File: config.mk
export PLATFORM = asap7
export DESIGN_NAME = set_mode_controller
export DESIGN_NICKNAME = d
export VERILOG_FILES = /design/src/rtl/clock_ctrl_pkg.sv /design/src/rtl/button_debounce.sv /design/src/rtl/set_mode_controller.sv
export SDC_FILE = /design/constraint.sdc
export NUM_CORES = 1
export LEC_CHECK = 0
export BUFFER_PORTS_ARGS = -buffer_cell BUFx3_ASAP7_75t_R
export CAP_MARGIN = 15
export CORE_MARGIN = 1.5
export CORE_UTILIZATION = 53
export CORNER = BC
export CTS_CLUSTER_DIAMETER = 10
export DETAILED_ROUTE_END_ITERATION = 10
export HOLD_SLACK_MARGIN = 12.0
export PLACE_DENSITY = 0.86
export SYNTH_ARGS = -nofsm -noshare
export SYNTH_HDL_FRONTEND = slang
export SYNTH_SLANG_ARGS = --single-unit
File: constraint.sdc
# times in ps, capacitances in fF
create_clock -name clk -period 190 [get_ports clk]
set_input_delay 9.5 -clock clk [delete_from_list [all_inputs] [get_ports clk]]
set_output_delay 9.5 -clock clk [all_outputs]
set_load 2 [all_outputs]
File: src/rtl/clock_ctrl_pkg.sv
// Shared constants for the clock set-mode controller: the state encoding,
// the mode output width and the default timing constants.
package clock_ctrl_pkg;

  localparam int MODE_W = 3;

  // Button-driven setting sequence; codes 5-7 are unused.
  typedef enum logic [MODE_W-1:0] {
    RUN     = 3'd0,
    CLK_HR  = 3'd1,
    CLK_MIN = 3'd2,
    ALM_HR  = 3'd3,
    ALM_MIN = 3'd4
  } set_state_e;

  localparam int DEF_DEBOUNCE_CYCLES = 16;
  localparam int DEF_REPEAT_DELAY_S  = 1;
  localparam int DEF_TIMEOUT_S       = 15;

  // Successor of a state on a mode press; anything unexpected goes to RUN.
  function automatic set_state_e next_mode(input set_state_e s);
    case (s)
      RUN:     return CLK_HR;
      CLK_HR:  return CLK_MIN;
      CLK_MIN: return ALM_HR;
      ALM_HR:  return ALM_MIN;
      default: return RUN;
    endcase
  endfunction

endpackage

File: src/rtl/button_debounce.sv
// Push-button conditioner: 2-flop synchronizer, stability counter, debounced
// level and single-cycle rise/fall strobes registered with the level flip.
module button_debounce
  import clock_ctrl_pkg::*;
#(
  parameter int DEBOUNCE_CYCLES = DEF_DEBOUNCE_CYCLES
) (
  input  logic clk,
  input  logic rst_n,
  input  logic btn,
  output logic level,
  output logic rise,
  output logic fall
);

  localparam int CNT_W = (DEBOUNCE_CYCLES < 2) ? 1 : $clog2(DEBOUNCE_CYCLES);
  localparam logic [CNT_W-1:0] CNT_LAST = CNT_W'(DEBOUNCE_CYCLES - 1);

  logic             sync_q1;
  logic             sync_q2;
  logic [CNT_W-1:0] cnt;

  // Bring the asynchronous pad level into the clock domain.
  always_ff @(posedge clk or negedge rst_n) begin
    if (!rst_n) begin
      sync_q1 <= 1'b0;
      sync_q2 <= 1'b0;
    end else begin
      sync_q1 <= btn;
      sync_q2 <= sync_q1;
    end
  end

  // Accept a new level only after it has differed for DEBOUNCE_CYCLES samples.
  always_ff @(posedge clk or negedge rst_n) begin
    if (!rst_n) begin
      cnt   <= '0;
      level <= 1'b0;
      rise  <= 1'b0;
      fall  <= 1'b0;
    end else begin
      rise <= 1'b0;
      fall <= 1'b0;
      if (sync_q2 == level) begin
        cnt <= '0;
      end else if (cnt == CNT_LAST) begin
        cnt   <= '0;
        level <= sync_q2;
        rise  <= sync_q2;
        fall  <= ~sync_q2;
      end else begin
        cnt <= cnt + CNT_W'(1);
      end
    end
  end

endmodule

File: src/rtl/set_mode_controller.sv
// Set-mode controller: steps RUN -> CLK_HR -> CLK_MIN -> ALM_HR -> ALM_MIN
// on debounced mode presses and issues set_pulse strobes from the increment
// button, with hold-to-repeat driven by tick_1hz / tick_fast.
// Optional feature macro: SET_TIMEOUT_EN (idle timeout back to RUN).
// The FSM state is visible directly on the mode output.
module set_mode_controller
  import clock_ctrl_pkg::*;
#(
  parameter int DEBOUNCE_CYCLES = DEF_DEBOUNCE_CYCLES,
  parameter int REPEAT_DELAY_S  = DEF_REPEAT_DELAY_S,
  parameter int TIMEOUT_S       = DEF_TIMEOUT_S
) (
  input  logic              clk,
  input  logic              rst_n,
  input  logic              tick_1hz,
  input  logic              tick_fast,
  input  logic              btn_mode,
  input  logic              btn_inc,
  output logic [MODE_W-1:0] mode,
  output logic              set_alarm,
  output logic              set_hours,
  output logic              set_minutes,
  output logic              set_pulse
);

  localparam int HOLD_W = (REPEAT_DELAY_S < 1) ? 1 : $clog2(REPEAT_DELAY_S + 1);
  localparam logic [HOLD_W-1:0] HOLD_MAX = HOLD_W'(REPEAT_DELAY_S);

  logic mode_level, mode_rise, mode_fall;
  logic inc_level, inc_rise, inc_fall;

  set_state_e        state;
  set_state_e        state_next;
  logic              state_change;
  logic              pulse_next;
  logic              repeat_active;
  logic              timeout_hit;
  logic [HOLD_W-1:0] hold_cnt;
  logic              repeat_block;

  button_debounce #(.DEBOUNCE_CYCLES(DEBOUNCE_CYCLES)) u_mode_db (
    .clk   (clk),
    .rst_n (rst_n),
    .btn   (btn_mode),
    .level (mode_level),
    .rise  (mode_rise),
    .fall  (mode_fall)
  );

  button_debounce #(.DEBOUNCE_CYCLES(DEBOUNCE_CYCLES)) u_inc_db (
    .clk   (clk),
    .rst_n (rst_n),
    .btn   (btn_inc),
    .level (inc_level),
    .rise  (inc_rise),
    .fall  (inc_fall)
  );

  assign mode = state;

  // Next state and next set_pulse; any state change swallows the strobe.
  always_comb begin
    state_next    = state;
    state_change  = 1'b0;
    pulse_next    = 1'b0;
    repeat_active = inc_level && !repeat_block && (hold_cnt == HOLD_MAX);
    case (state)
      RUN, CLK_HR, CLK_MIN, ALM_HR, ALM_MIN: begin
        if (mode_rise) begin
          state_next = next_mode(state);
        end else if (timeout_hit && state != RUN) begin
          state_next = RUN;
        end
      end
      default: state_next = RUN;
    endcase
    state_change = (state_next != state);
    if (!state_change && state != RUN) begin
      pulse_next = inc_rise || (repeat_active && tick_fast);
    end
  end

  // State and all decoded outputs register together.
  always_ff @(posedge clk or negedge rst_n) begin
    if (!rst_n) begin
      state       <= RUN;
      set_pulse   <= 1'b0;
      set_alarm   <= 1'b0;
      set_hours   <= 1'b0;
      set_minutes <= 1'b0;
    end else begin
      state       <= state_next;
      set_pulse   <= pulse_next;
      set_alarm   <= (state_next == ALM_HR)  || (state_next == ALM_MIN);
      set_hours   <= (state_next == CLK_HR)  || (state_next == ALM_HR);
      set_minutes <= (state_next == CLK_MIN) || (state_next == ALM_MIN);
    end
  end

  // Hold timer for auto-repeat; a state change while inc is held blocks
  // repeat until the button is released.
  always_ff @(posedge clk or negedge rst_n) begin
    if (!rst_n) begin
      hold_cnt     <= '0;
      repeat_block <= 1'b0;
    end else if (state_change) begin
      hold_cnt     <= '0;
      repeat_block <= inc_level;
    end else if (!inc_level) begin
      hold_cnt     <= '0;
      repeat_block <= 1'b0;
    end else if (state != RUN && !repeat_block && tick_1hz && hold_cnt != HOLD_MAX) begin
      hold_cnt <= hold_cnt + HOLD_W'(1);
    end
  end

`ifdef SET_TIMEOUT_EN
  localparam int IDLE_W = (TIMEOUT_S < 1) ? 1 : $clog2(TIMEOUT_S + 1);
  localparam logic [IDLE_W-1:0] IDLE_LAST = IDLE_W'(TIMEOUT_S);

  logic [IDLE_W-1:0] idle_cnt;

  assign timeout_hit = (idle_cnt == IDLE_LAST);

  // Idle seconds in a set state; any button activity or auto-repeat is not idle.
  always_ff @(posedge clk or negedge rst_n) begin
    if (!rst_n) begin
      idle_cnt <= '0;
    end else if (state_next == RUN) begin
      idle_cnt <= '0;
    end else if (mode_rise || mode_fall || inc_rise || inc_fall) begin
      idle_cnt <= '0;
    end else if (tick_1hz && !repeat_active && idle_cnt != IDLE_LAST) begin
      idle_cnt <= idle_cnt + IDLE_W'(1);
    end
  end
`else
  // Without the timeout the set states persist; edge strobes are not needed.
  localparam int unused_timeout_s = TIMEOUT_S;
  logic unused_falls;
  assign unused_falls = mode_fall | inc_fall;
  assign timeout_hit  = 1'b0;
`endif

endmodule

File: asap7_excerpts/config.mk
# From asap7/config.mk (excerpt)
# The design's config.mk overrides what is set with ?=.
export DONT_USE_CELLS          = *x1p*_ASAP7* *xp*_ASAP7*
export DONT_USE_CELLS          += SDF* ICG*
export PLACE_DENSITY ?= 0.60
export MIN_ROUTING_LAYER       ?= M2
export MIN_CLK_ROUTING_LAYER   ?= M4
export MAX_ROUTING_LAYER       ?= M7
File: asap7_excerpts/tech.lef
# From asap7/lef/asap7_tech_1x_201209.lef (excerpt)
LAYER M2
  TYPE ROUTING ;
  DIRECTION HORIZONTAL ;
  WIDTH 0.018 ;
  PITCH 0.045 0.036 ;
END M2
LAYER M3
  TYPE ROUTING ;
  DIRECTION VERTICAL ;
  PITCH 0.036 ;
  WIDTH 0.018 ;
END M3
LAYER M4
  TYPE ROUTING ;
  DIRECTION HORIZONTAL ;
  PITCH 0.048 ;
  WIDTH 0.024 ;
END M4
LAYER M5
  TYPE ROUTING ;
  DIRECTION VERTICAL ;
  PITCH 0.048 ;
  WIDTH 0.024 ;
END M5
LAYER M6
  TYPE ROUTING ;
  DIRECTION HORIZONTAL ;
  PITCH 0.064 ;
  WIDTH 0.032 ;
END M6
LAYER M7
  TYPE ROUTING ;
  DIRECTION VERTICAL ;
  PITCH 0.064 ;
  WIDTH 0.032 ;
  TYPE ROUTING ;
  DIRECTION VERTICAL ;
END M7
# From asap7/lef/asap7sc7p5t_28_R_1x_220121a.lef (excerpt)
SITE asap7sc7p5t
  CLASS CORE ;
  SIZE 0.054 BY 0.270 ;
END asap7sc7p5t
File: asap7_excerpts/setRC.tcl
# From asap7/setRC.tcl (excerpt)
# Resistance in kohm and capacitance in fF, per um of wire. Final timing uses extracted values instead.
set_layer_rc -layer M2 -resistance 4.62311E-02 -capacitance 1.84542E-01
set_layer_rc -layer M3 -resistance 3.63251E-02 -capacitance 1.53955E-01
set_layer_rc -layer M4 -resistance 2.03083E-02 -capacitance 1.89434E-01
set_layer_rc -layer M5 -resistance 1.93005E-02 -capacitance 1.71593E-01
set_layer_rc -layer M6 -resistance 1.18619E-02 -capacitance 1.76146E-01
set_layer_rc -layer M7 -resistance 1.25311E-02 -capacitance 1.47030E-01
set_wire_rc -signal -resistance 3.23151E-02 -capacitance 1.73323E-01
set_wire_rc -clock -resistance 5.13971E-02 -capacitance 1.44549E-01
File: asap7_excerpts/cells.lib
/* An excerpt, not the whole library; the values are those that the flow read. Cells: for some kinds
   of gate, the type with the most instances after synthesis of the first run. Some cells of the
   worst setup path after layout of the first run are included. Delay tables are given for some arcs
   of that path, cut to the rows and columns near its slews and loads. All files have the units and
   conditions of the first. Other cells, attributes and tables are omitted. */
/* asap7/lib/NLDM/asap7sc7p5t_INVBUF_RVT_FF_nldm_220122.lib.gz */
library (asap7sc7p5t_INVBUF_RVT_FF_nldm_211120) {
  delay_model : table_lookup;
  capacitive_load_unit (1,ff);
  leakage_power_unit : "1pW";
  time_unit : "1ps";
  voltage_unit : "1V";
  input_threshold_pct_fall : 50;
  input_threshold_pct_rise : 50;
  nom_temperature : 0;
  nom_voltage : 0.77;
  output_threshold_pct_fall : 50;
  output_threshold_pct_rise : 50;
  slew_lower_threshold_pct_fall : 10;
  slew_lower_threshold_pct_rise : 10;
  slew_upper_threshold_pct_fall : 90;
  slew_upper_threshold_pct_rise : 90;
  operating_conditions (PVT_0P77V_0C) {
    process : 1;
    temperature : 0;
    voltage : 0.77;
  }
  lu_table_template (delay_template_7x7_x1) {
    variable_1 : input_net_transition;
    variable_2 : total_output_net_capacitance;
  }
  cell (BUFx3_ASAP7_75t_R) {
    area : 0.08748;
    pin (Y) {
      direction : output;
      function : "A";
      max_capacitance : 92.16;
      timing () {
        related_pin : "A";
        timing_sense : positive_unate;
        timing_type : combinational;
        cell_rise (delay_template_7x7_x1) {
          index_1 ("10, 20");
          index_2 ("1.44, 2.88");
          values ( \
            "13.1278, 14.7776", \
            "15.8255, 17.495" \
          );
        }
      }
    }
    pin (A) {
      direction : input;
      capacitance : 0.693513;
      rise_capacitance : 0.693366;
      fall_capacitance : 0.693513;
    }
  }
  cell (INVx1_ASAP7_75t_R) {
    area : 0.04374;
    leakage_power () {
      value : 32.6162;
    }
    pin (Y) {
      direction : output;
      function : "!A";
      max_capacitance : 46.08;
      timing () {
        related_pin : "A";
        timing_sense : negative_unate;
        timing_type : combinational;
        cell_rise (delay_template_7x7_x1) {
          index_1 ("20, 40, 80");
          index_2 ("1.44, 2.88, 5.76");
          values ( \
            "11.5546, 16.0743, 23.6779", \
            "15.3862, 21.4407, 30.6086", \
            "20.7902, 28.861, 41.2033" \
          );
        }
      }
    }
    pin (A) {
      direction : input;
      capacitance : 0.683716;
      rise_capacitance : 0.683678;
      fall_capacitance : 0.683716;
    }
  }
}
/* asap7/lib/NLDM/asap7sc7p5t_SIMPLE_RVT_FF_nldm_211120.lib.gz */
library (asap7sc7p5t_SIMPLE_RVT_FF_nldm_250407) {
  cell (AND2x2_ASAP7_75t_R) {
    area : 0.08748;
    cell_leakage_power : 91.3895;
    leakage_power () {
      value : 91.3895;
    }
    pin (Y) {
      direction : output;
      function : "(A * B)";
      max_capacitance : 92.16;
    }
    pin (A) {
      direction : input;
      capacitance : 0.565527;
      rise_capacitance : 0.565527;
      fall_capacitance : 0.554236;
    }
    pin (B) {
      direction : input;
      capacitance : 0.577011;
      rise_capacitance : 0.576139;
      fall_capacitance : 0.577011;
    }
  }
  cell (NAND2x1_ASAP7_75t_R) {
    area : 0.08748;
    cell_leakage_power : 73.0228;
    leakage_power () {
      value : 73.0228;
    }
    pin (Y) {
      direction : output;
      function : "(!A) + (!B)";
      max_capacitance : 46.08;
    }
    pin (A) {
      direction : input;
      capacitance : 1.07898;
      rise_capacitance : 1.07898;
      fall_capacitance : 1.04531;
    }
    pin (B) {
      direction : input;
      capacitance : 1.08055;
      rise_capacitance : 1.07894;
      fall_capacitance : 1.08055;
    }
  }
}
/* asap7/lib/NLDM/asap7sc7p5t_SEQ_RVT_FF_nldm_220123.lib */
library (asap7sc7p5t_SEQ_RVT_FF_nldm_220123) {
  lu_table_template (delay_template_7x7) {
    variable_1 : input_net_transition;
    variable_2 : total_output_net_capacitance;
  }
  cell (DFFASRHQNx1_ASAP7_75t_R) {
    area : 0.37908;
    leakage_power () {
      value : 190.671;
    }
    pin (QN) {
      direction : output;
      function : "IQN";
      max_capacitance : 46.08;
      timing () {
        related_pin : "CLK";
        timing_sense : non_unate;
        timing_type : rising_edge;
        cell_fall (delay_template_7x7) {
          index_1 ("20, 40");
          index_2 ("5.76, 11.52");
          values ( \
            "60.73, 76.2625", \
            "64.8754, 80.4174" \
          );
        }
      }
    }
    pin (CLK) {
      direction : input;
      capacitance : 0.503152;
      rise_capacitance : 0.503152;
      fall_capacitance : 0.502958;
    }
    pin (D) {
      direction : input;
      capacitance : 0.623429;
      rise_capacitance : 0.623429;
      fall_capacitance : 0.620511;
    }
    pin (RESETN) {
      direction : input;
      capacitance : 0.802909;
      rise_capacitance : 0.802909;
      fall_capacitance : 0.800303;
    }
    pin (SETN) {
      direction : input;
      capacitance : 1.16446;
      rise_capacitance : 1.16211;
      fall_capacitance : 1.16446;
    }
    ff (IQN,IQNN) {
      clear : "!SETN";
      clocked_on : "CLK";
      next_state : "!D";
      preset : "!RESETN";
    }
  }
}
Cells and area after synthesis of the first run, for the excerpt's cell types
Cells by type: DFFASRHQNx1 (number 24, area of all instances 9.098 um2); INVx1 (number 14, area of all instances 0.612 um2); AND2x2 (number 8, area of all instances 0.700 um2); NAND2x1 (number 6, area of all instances 0.525 um2); BUFx3 (number 1, area of all instances 0.087 um2); types not in the excerpt (17) (number 37, area of all instances 3.922 um2); all cells (number 90, area of all instances 14.944 um2).

Worst setup path after layout of the first run, arc by arc
With extracted wires. A load is pins plus wire; the timer also models wire resistance, so a delay can differ from the table's value at that load.

Path kind: flip-flop to output port. Clock arrival at the launching flip-flop: 35.5 ps.

Arc by arc: DFFASRHQNx1 (timing arc CLK to QN, edges rise to fall, input wire delay 0.0 ps, input slew 28.5 ps, load capacitance 5.89 fF, arc delay 62.7 ps, arrival at the output 98.2 ps); INVx1 (timing arc A to Y, edges fall to rise, input wire delay 0.1 ps, input slew 42.1 ps, load capacitance 1.56 fF, arc delay 16.2 ps, arrival at the output 114.5 ps); BUFx3 (timing arc A to Y, edges rise to rise, input wire delay 0.1 ps, input slew 19.7 ps, load capacitance 2.24 fF, arc delay 16.6 ps, arrival at the output 131.2 ps).

Arrival: 131.5 ps. Required time: 180.5 ps. Path slack: 49.0 ps.

==> results.txt, run 1 <==
- The flow ran to the end, and the final reports show no timing, DRC or antenna violations.
- Headroom to the max-slew limit came out at 75.9%.
- Die area: 69.1 sq um
- Average wire per standard cell: 1.29 um
- Top-area cell type share of the netlist area: 60.9%
- Area delta synth->final: 29.1%
* Number of filler instances in the final layout: 137
- Kind of critical path: reg -> out
- Share of the clock period used by the worst path: 74.2%
* Worst slack on hold paths: 13.0 ps
- Switching power share of the total: 29.4%
* Setup repair after global routing missed its margin: no
* Max-slew violations: 0
- Layout Skew: 3.14 ps
- Number of DRC markers after the initial detailed-route iteration: 18
- Summed over all instances, the cell type with the most area after synthesis is DFFASRHQNx1_ASAP7_75t_R.
* GRT Resource Usage Total: 4.50%
- FMAX: 7090 MHz
- Setup violations remaining at the end of the flow were counted as 0.
* Required time at the endpoint of the critical path: 181 ps
* Fraction of the yosys area taken by sequential cells: 60.9%
- Across all layers, the routed design uses 948 vias.
- Chip height: 8.31 um
* Initial Util: 55.0%
- Synthesis inferred 24 register bits.
* Final antenna diode count: 0
- X dimension of the die: 8.31 um
- Critical Path Source Type: flop
- Switching pwr: 0.0766 mW
- Cell Int Power: 0.184 mW
- Power spread over the standard cell area amounts to 13,500 nW/um^2.
* # DRC: 0
- After detailed routing, the number of vias per cell comes to 5.33.
- Number of max-cap violations: 0
- Final critical path time including I/O delays and setup: 141 ps
- Transition time at the pin with the least slew margin: 77.0 ps
* Detailed Route WL: 229 um
- Before antenna repair, the detailed router went through 2 iterations.
- Syn_area_per_cell: 0.166 sq um
* Share of final-layout standard cells stronger than drive strength 1: 36.4%
- Of the total power, combinational logic draws 11.8%.
- STA classifies the critical path endpoint as an output port.
- The number of clock buffers added by TritonCTS is 3.
- Vias in the first global route: 892
- Leading post-synthesis cells by cell area: DFFASRHQNx1_ASAP7_75t_R 61%, XOR2x2_ASAP7_75t_R 5.4%, AND2x2_ASAP7_75t_R 4.7%
* Cell variety after synth: 22
- The cell area that synthesis handed to floorplanning was 14.9 sq um.
- Worst-Skew Late Latency: 36 ps
* Worst endpoint data arrival time: 131 ps
- Maximum clock insertion buffer count: 2
- The core region is 27.1 sq um.
- Total of buffers placed on input and output ports: 12
- Final Hold Vio Count: 0
- Summed over all failing endpoints, the final setup total negative slack is 0 ps.
- In this run the static leakage power is 8.88 nW.
- Clock Sinks: 24
- # H-tree levels: 1
- The initialized floorplan defines 19 standard-cell rows.
- After legalization and detailed placement, the total HPWL measured 168 um.
- TritonCTS built the clock tree.
- Pin count of the biggest net entering global routing: 25
- At the end of routability-driven placement, the weighted congestion stood at 0.476.
- 13 I/O pins were placed.
- VDD sags by at most 6.09 mV.
- Clock-pin slew was measured on the worst setup and hold paths at 29 ps.
- For this run the aggregate overflow at the end of global routing stands at 0.
- CTS Root Cell: BUFx2_ASAP7_75t_R
* Final net count: 147
- Critical Path Fanout Max: 6
- The detail route stage leaves a number of antenna-violating nets equal to 0.
- The clock network accounts for 38.6% of the total power.
- Gate Count Post-Synth: 90
* Tightest Hold Check Type: in -> async
- Sequential cells account for 49.6% of the total power.
- Wire length of the first global-routing pass: 401 um
- For this run, the number of Yosys warnings is 1.
## worst paths after layout
kind                               endpoint  slack [ps]  cells past startpoint              from
max in group asynchronous         set_pulse         157                      4             rst_n
max reg2reg                       set_pulse          53                      3         set_hours
min                             set_minutes          13                      4             rst_n
max                               set_hours          49                      2         set_hours
min in group clk                  set_pulse          13                      4         tick_fast
min reg2reg                u_inc_db.sync_q2          32                      1  u_inc_db.sync_q1
## routing by layer
metal  track usage, %  wire length (um)  vias up
M6                  0                 0        0
M7                  0                 0        -
M5               2.14                 7        0
M1                  -                 -      357
M2               9.25                81      537
M4               1.14                15        9
M3               9.42               125       45
## metrics by stage
| stage | setup WS [ps] | util (%) | power, mW | area (sq um) | instances |
|---|---|---|---|---|---|
| final | 49.0 | 71.1 | 0.261 | 19.3 | 178 |
| after global placement | 59.7 | 66.1 | 0.157 | 17.9 | 161 |
| after CTS | 48.2 | 71.1 | 0.262 | 19.3 | 178 |
| after detailed placement | 57.2 | 66.1 | 0.158 | 17.9 | 161 |
| after floorplan | 61.5 | - | 0.150 | 16.0 | 113 |
| after global routing | 43.6 | 71.1 | 0.269 | 19.3 | 178 |
## power by group through the flow
stage	clock [mW]	combinational (mW)	sequential (mW)
floorplan	0	0.0173	0.132
global placement	0	0.0243	0.133
detailed placement	0	0.0247	0.133
CTS	0.102	0.0306	0.129
global route	0.107	0.0325	0.130
finish	0.101	0.0308	0.130
## worst max-delay path: stages (launching register included)
cell and delay, ps:
DFFASRHQNx1_ASAP7_75t_R 63, INVx1_ASAP7_75t_R 16, BUFx3_ASAP7_75t_R 17
## cell type report
type	count	area, sq um	share of cell area, %
Tie cell	24	1.05	5.44
Inverter	15	0.685	3.55
Timing Repair Buffer	25	2.00	10.4
Sequential cell	24	9.10	47.2
Tap cell	38	1.11	5.74
Clock buffer	4	0.394	2.04
Multi-Input combinational cell	48	4.96	25.7
## cells in the final DEF (no fill, tap or decap), drive strengths merged
master     synthesis  layout
NOR2               1       1
AO21               4       4
BUF                2      29
AND2               9       9
OR2                1       1
AND4               1       1
XOR2               5       5
OR4                2       2
OA21               3       3
OAI21              2       2
OA211              2       2
INV               15      15
NAND2              6       6
OR3                2       2
DFFASRHQN         24      24
AND3               7       7
TIEHI              1      24
AOI21              2       2
XNOR2              1       1
## logic make-up (layout without fill, tap and decap cells)
logic type             count (synthesis)  count (layout)  synth area share [%]
AO/OA/AOI/OAI                         13              13                  9.07
XOR/XNOR                               6               6                  6.44
buffers and inverters                 17              44                  5.66
AND/OR/NAND/NOR                       29              29                  17.7
flip-flops                            24              24                  60.9
other                                  1              24                 0.293
## synth_stat cells
cell and number:
INVx3_ASAP7_75t_R 1, BUFx3_ASAP7_75t_R 1, AO21x1_ASAP7_75t_R 4, OA211x2_ASAP7_75t_R 2
AND2x4_ASAP7_75t_R 1, TIEHIx1_ASAP7_75t_R 1, AND2x2_ASAP7_75t_R 8, XNOR2x2_ASAP7_75t_R 1
OR2x2_ASAP7_75t_R 1, OA21x2_ASAP7_75t_R 3, XOR2x2_ASAP7_75t_R 5, BUFx2_ASAP7_75t_R 1
AND4x1_ASAP7_75t_R 1, AOI21x1_ASAP7_75t_R 2, OR4x1_ASAP7_75t_R 2, NOR2x1_ASAP7_75t_R 1
AND3x1_ASAP7_75t_R 7, INVx1_ASAP7_75t_R 14, NAND2x1_ASAP7_75t_R 6, OR3x1_ASAP7_75t_R 2
OAI21x1_ASAP7_75t_R 2, DFFASRHQNx1_ASAP7_75t_R 24
## repair_timing
action / CTS / global route
setup buffers: 0 / 0
hold buffers: 13 / 0
endpoints found under the hold margin: 28 / 0
resized for setup: 0 / 0
(Power assumes the default switching activity.)
==> inputs of run 2 (changes only) <==
==> constraint.sdc (replaced) <==
# times in ps, capacitances in fF
create_clock -name clk -period 130 [get_ports clk]
set_input_delay 6.5 -clock clk [delete_from_list [all_inputs] [get_ports clk]]
set_output_delay 6.5 -clock clk [all_outputs]
set_load 2 [all_outputs]
==> run 2 against run 1 <==
Against the previous run:
- the flow now finishes with violations (setup timing)
- sequential power rose by 43%
- setup slack worse by 51 ps
- global-route usage is 0.46 points higher
- core utilization rose by 8.2 points
- combinational power rose by 97%
- wire length up 20%
- power grew 52%
- final area rose by 12%
- worst hold slack improved by 0.31 ps
- register-to-register slack worse by 54 ps
- die area did not move
- via count increased by 9.6%
- critical path type unchanged
- critical endpoint is now mode[1]
- highest routed layer unchanged
==> results.txt, run 2 (same netlist as run 1, synthesis figures left out) <==
- Run status: finished, violations left
- The checks that failed: setup timing.
- Routed via count: 1,039 (+9.6%)
- The full die area is 69.1 sq um (unchanged).
- The number of instances in the placed design was 170 (+5.6%).
- The arrival time of data at the critical path endpoint came to 126 ps (-6 ps).
* Antenna violation net count after detailed routing: 0 (unchanged)
- Static power due to leakage: 12.2 nW (+37%)
- The worst vdd rail ir drop came to 12.7 mV (+110%).
* X dimension of the die: 8.31 um (unchanged)
* Detailed Route WL: 275 um (+20%)
- The ratio of total power to cell area came to 18,500 nW/um^2 (+37%).
* Number of DRC markers after the initial detailed-route iteration: 21 (+3)
- Total grt overflow: 0 (unchanged)
- Detail Placement HPWL: 177 um (+5.6%)
- The standard-cell row count is 19 (unchanged).
- Most frequent cells in the layout: 30 x BUFx3_ASAP7_75t_R, 24 x DFFASRHQNx1_ASAP7_75t_R, 24 x TIEHIx1_ASAP7_75t_R
- Final Wtd Congestion: 0.485 (+2.0%)
- Final instance area: 21.5 sq um (+12%)
- Ports placed on the boundary: 13 (unchanged)
- Number of filler instances in the final layout: 123 (-10%)
- Final antenna diode count: 0 (unchanged)
* Clk pin slew, worst setup/hold paths: 29 ps (about the same)
- Final critical path time including I/O delays and setup: 132 ps
* Max-slew violations: 0 (unchanged)
- The instance area at placement is 18.7 sq um (+4.4%).
- The wire length per cell was 1.37 um (+6.3%).
- CTS tree: built
* # H-tree levels: 1 (unchanged)
* Share of final-layout standard cells stronger than drive strength 1: 47.2% (+11 points)
- The critical path data required time came to 124 ps (-57 ps).
- Setup repair after global routing could not meet its margin everywhere.
- Maximum clock insertion buffer count: 2 (unchanged)
- # DRC: 0 (unchanged)
* Vias per inst: 5.17 (-2.9%)
* Number of max-cap violations: 0 (unchanged)
- M2 capacity usage during global routing: 9.81% (+0.56 points)
- M3 track demand over resource in global routing: 11.2% (+1.7 points)
- Worst-Skew Late Latency: 37 ps (about the same)
- Setup TNS: -2.86 ps (-2.86 ps)
- Wire length of the first global-routing pass: 444 um (+11%)
* Slowest cell on the critical path: DFFASRHQNx1_ASAP7_75t_R
* FMAX: 7560 MHz
- The global routing usage summed across all routing layers is 4.96% (+0.46 points).
- Initial Util: 55.0% (unchanged)
- The count of endpoints failing setup in the final report came to 2 (+2).
- Setup WS post-layout: -2.28 ps (-51.3 ps)
* Layer carrying the most global-route usage: M3
- The die height is 8.31 um (unchanged).
- The worst setup path is captured at an output port.
* Clock Sinks: 24 (unchanged)
- The number of buffers added by the clock tree synthesis step came to 3 (unchanged).
* Delay-heaviest family, CP: flip-flops
- Area delta synth->final: 44.0%
- The root buffer cell chosen for the clock tree is BUFx2_ASAP7_75t_R.
* Pin count of the biggest net entering global routing: 25 (unchanged)
* Worst slew margin relative to its limit: 75.7% (-0.23 points)
- Share of the clock period used by the worst path: 102%
- Leaving out fill and tap cells, the most frequent cell in the layout is BUFx3_ASAP7_75t_R.
* Critical Path Fanout Max: 4 (-2)
* Layout Skew: 2.79 ps (-0.355 ps)
- The via count of the first global-routing pass is 1,014 (+14%).
- Final net count: 170 (+16%)
- Total of buffers placed on input and output ports: 12 (unchanged)
- The global-route track usage on M4 is 1.32% (+0.18 points).
- The total count of hold-check failures in the final report is 0 (unchanged).
- Worst stage delay on the critical path: 58 ps (-5 ps)
- The min-delay analysis places its worst path in the category in -> reg.
- Cell Chain, Critical Path: INVx2, BUFx3
- The non-filler instance count after layout came to 201 (+13%).
- The actual transition at the worst max-transition pin came to 77.7 ps (+0.724 ps).
- The critical path is of the reg -> out type.
- Critical Path Source Type: flop
- The total core area came to 27.1 sq um (unchanged).
- First-pass detailed-route iteration total: 2 (unchanged)
* Buf+Inv Stages, Crit Path: 2 (unchanged)
## run 2: area by class of cell
| type | count | area (sq um) | area share [%] |
|---|---|---|---|
| clock buffers | 4 | 0.394 | 1.83 |
| well taps | 38 | 1.11 | 5.15 |
| flip-flops and latches | 24 | 9.10 | 42.3 |
| inverters | 15 | 0.714 | 3.32 |
| tie cells | 24 | 1.05 | 4.88 |
| multi-input cells | 48 | 5.07 | 23.6 |
| repair buffers | 48 | 4.08 | 19.0 |
## run 2: worst paths after layout
check,start,end,slack (ps),cells after the start
hold / removal,btn_mode,u_mode_db.sync_q1,13,5
max in group asynchronous,rst_n,u_inc_db.cnt[0],89,5
setup reg to reg,set_hours,hold_cnt,-0.6,4
min in group asynchronous,rst_n,repeat_block,21,5
hold reg to reg,u_inc_db.sync_q1,u_inc_db.sync_q2,32,1
setup / recovery,mode[1],mode[1],-2,2
## run 2: power by group
group	total (mW)	internal (mW)	switching (mW)
Combinational	0.0607	0.0335	0.0272
Sequential	0.186	0.180	0.00667
Clock	0.151	0.0662	0.0849
## run 2: what timing repair did
item,4_1_cts,5_1_grt
setup buffers,5,6
endpoints found under the hold margin,28,0
pin swaps,0,1
setup endpoints to repair,4,12
hold buffers,16,0
gates resized for setup,0,4
## run 2: per-stage QoR
step	hold slack (ps)	setup WS (ps)	power, mW	utilization (%)
3_5_place_dp	6.76	2.55	0.238	69.0
4_1_cts	12.4	-0.301	0.392	76.6
2_1_floorplan	-10.4	1.49	0.219	-
5_1_grt	12.6	-5.15	0.407	79.3
6_report	13.3	-2.28	0.398	79.3
3_3_place_gp	6.70	4.37	0.237	69.0
## run 2: worst reg2reg max path: cells and delay by family, from the launching register on
family                 cells  stage delay [ps]
DFF                        1               47
AOI/OAI and AO/OA          2               39
buffers and inverters      1               19
and+or+nand+nor            1               16
## run 2: metal layers
layer / wire, um / share of wire (%)
M7: 0 / 0
M2: 100 / 36
M4: 14 / 5.1
M6: 0 / 0
M3: 153 / 56
M5: 6 / 2.2
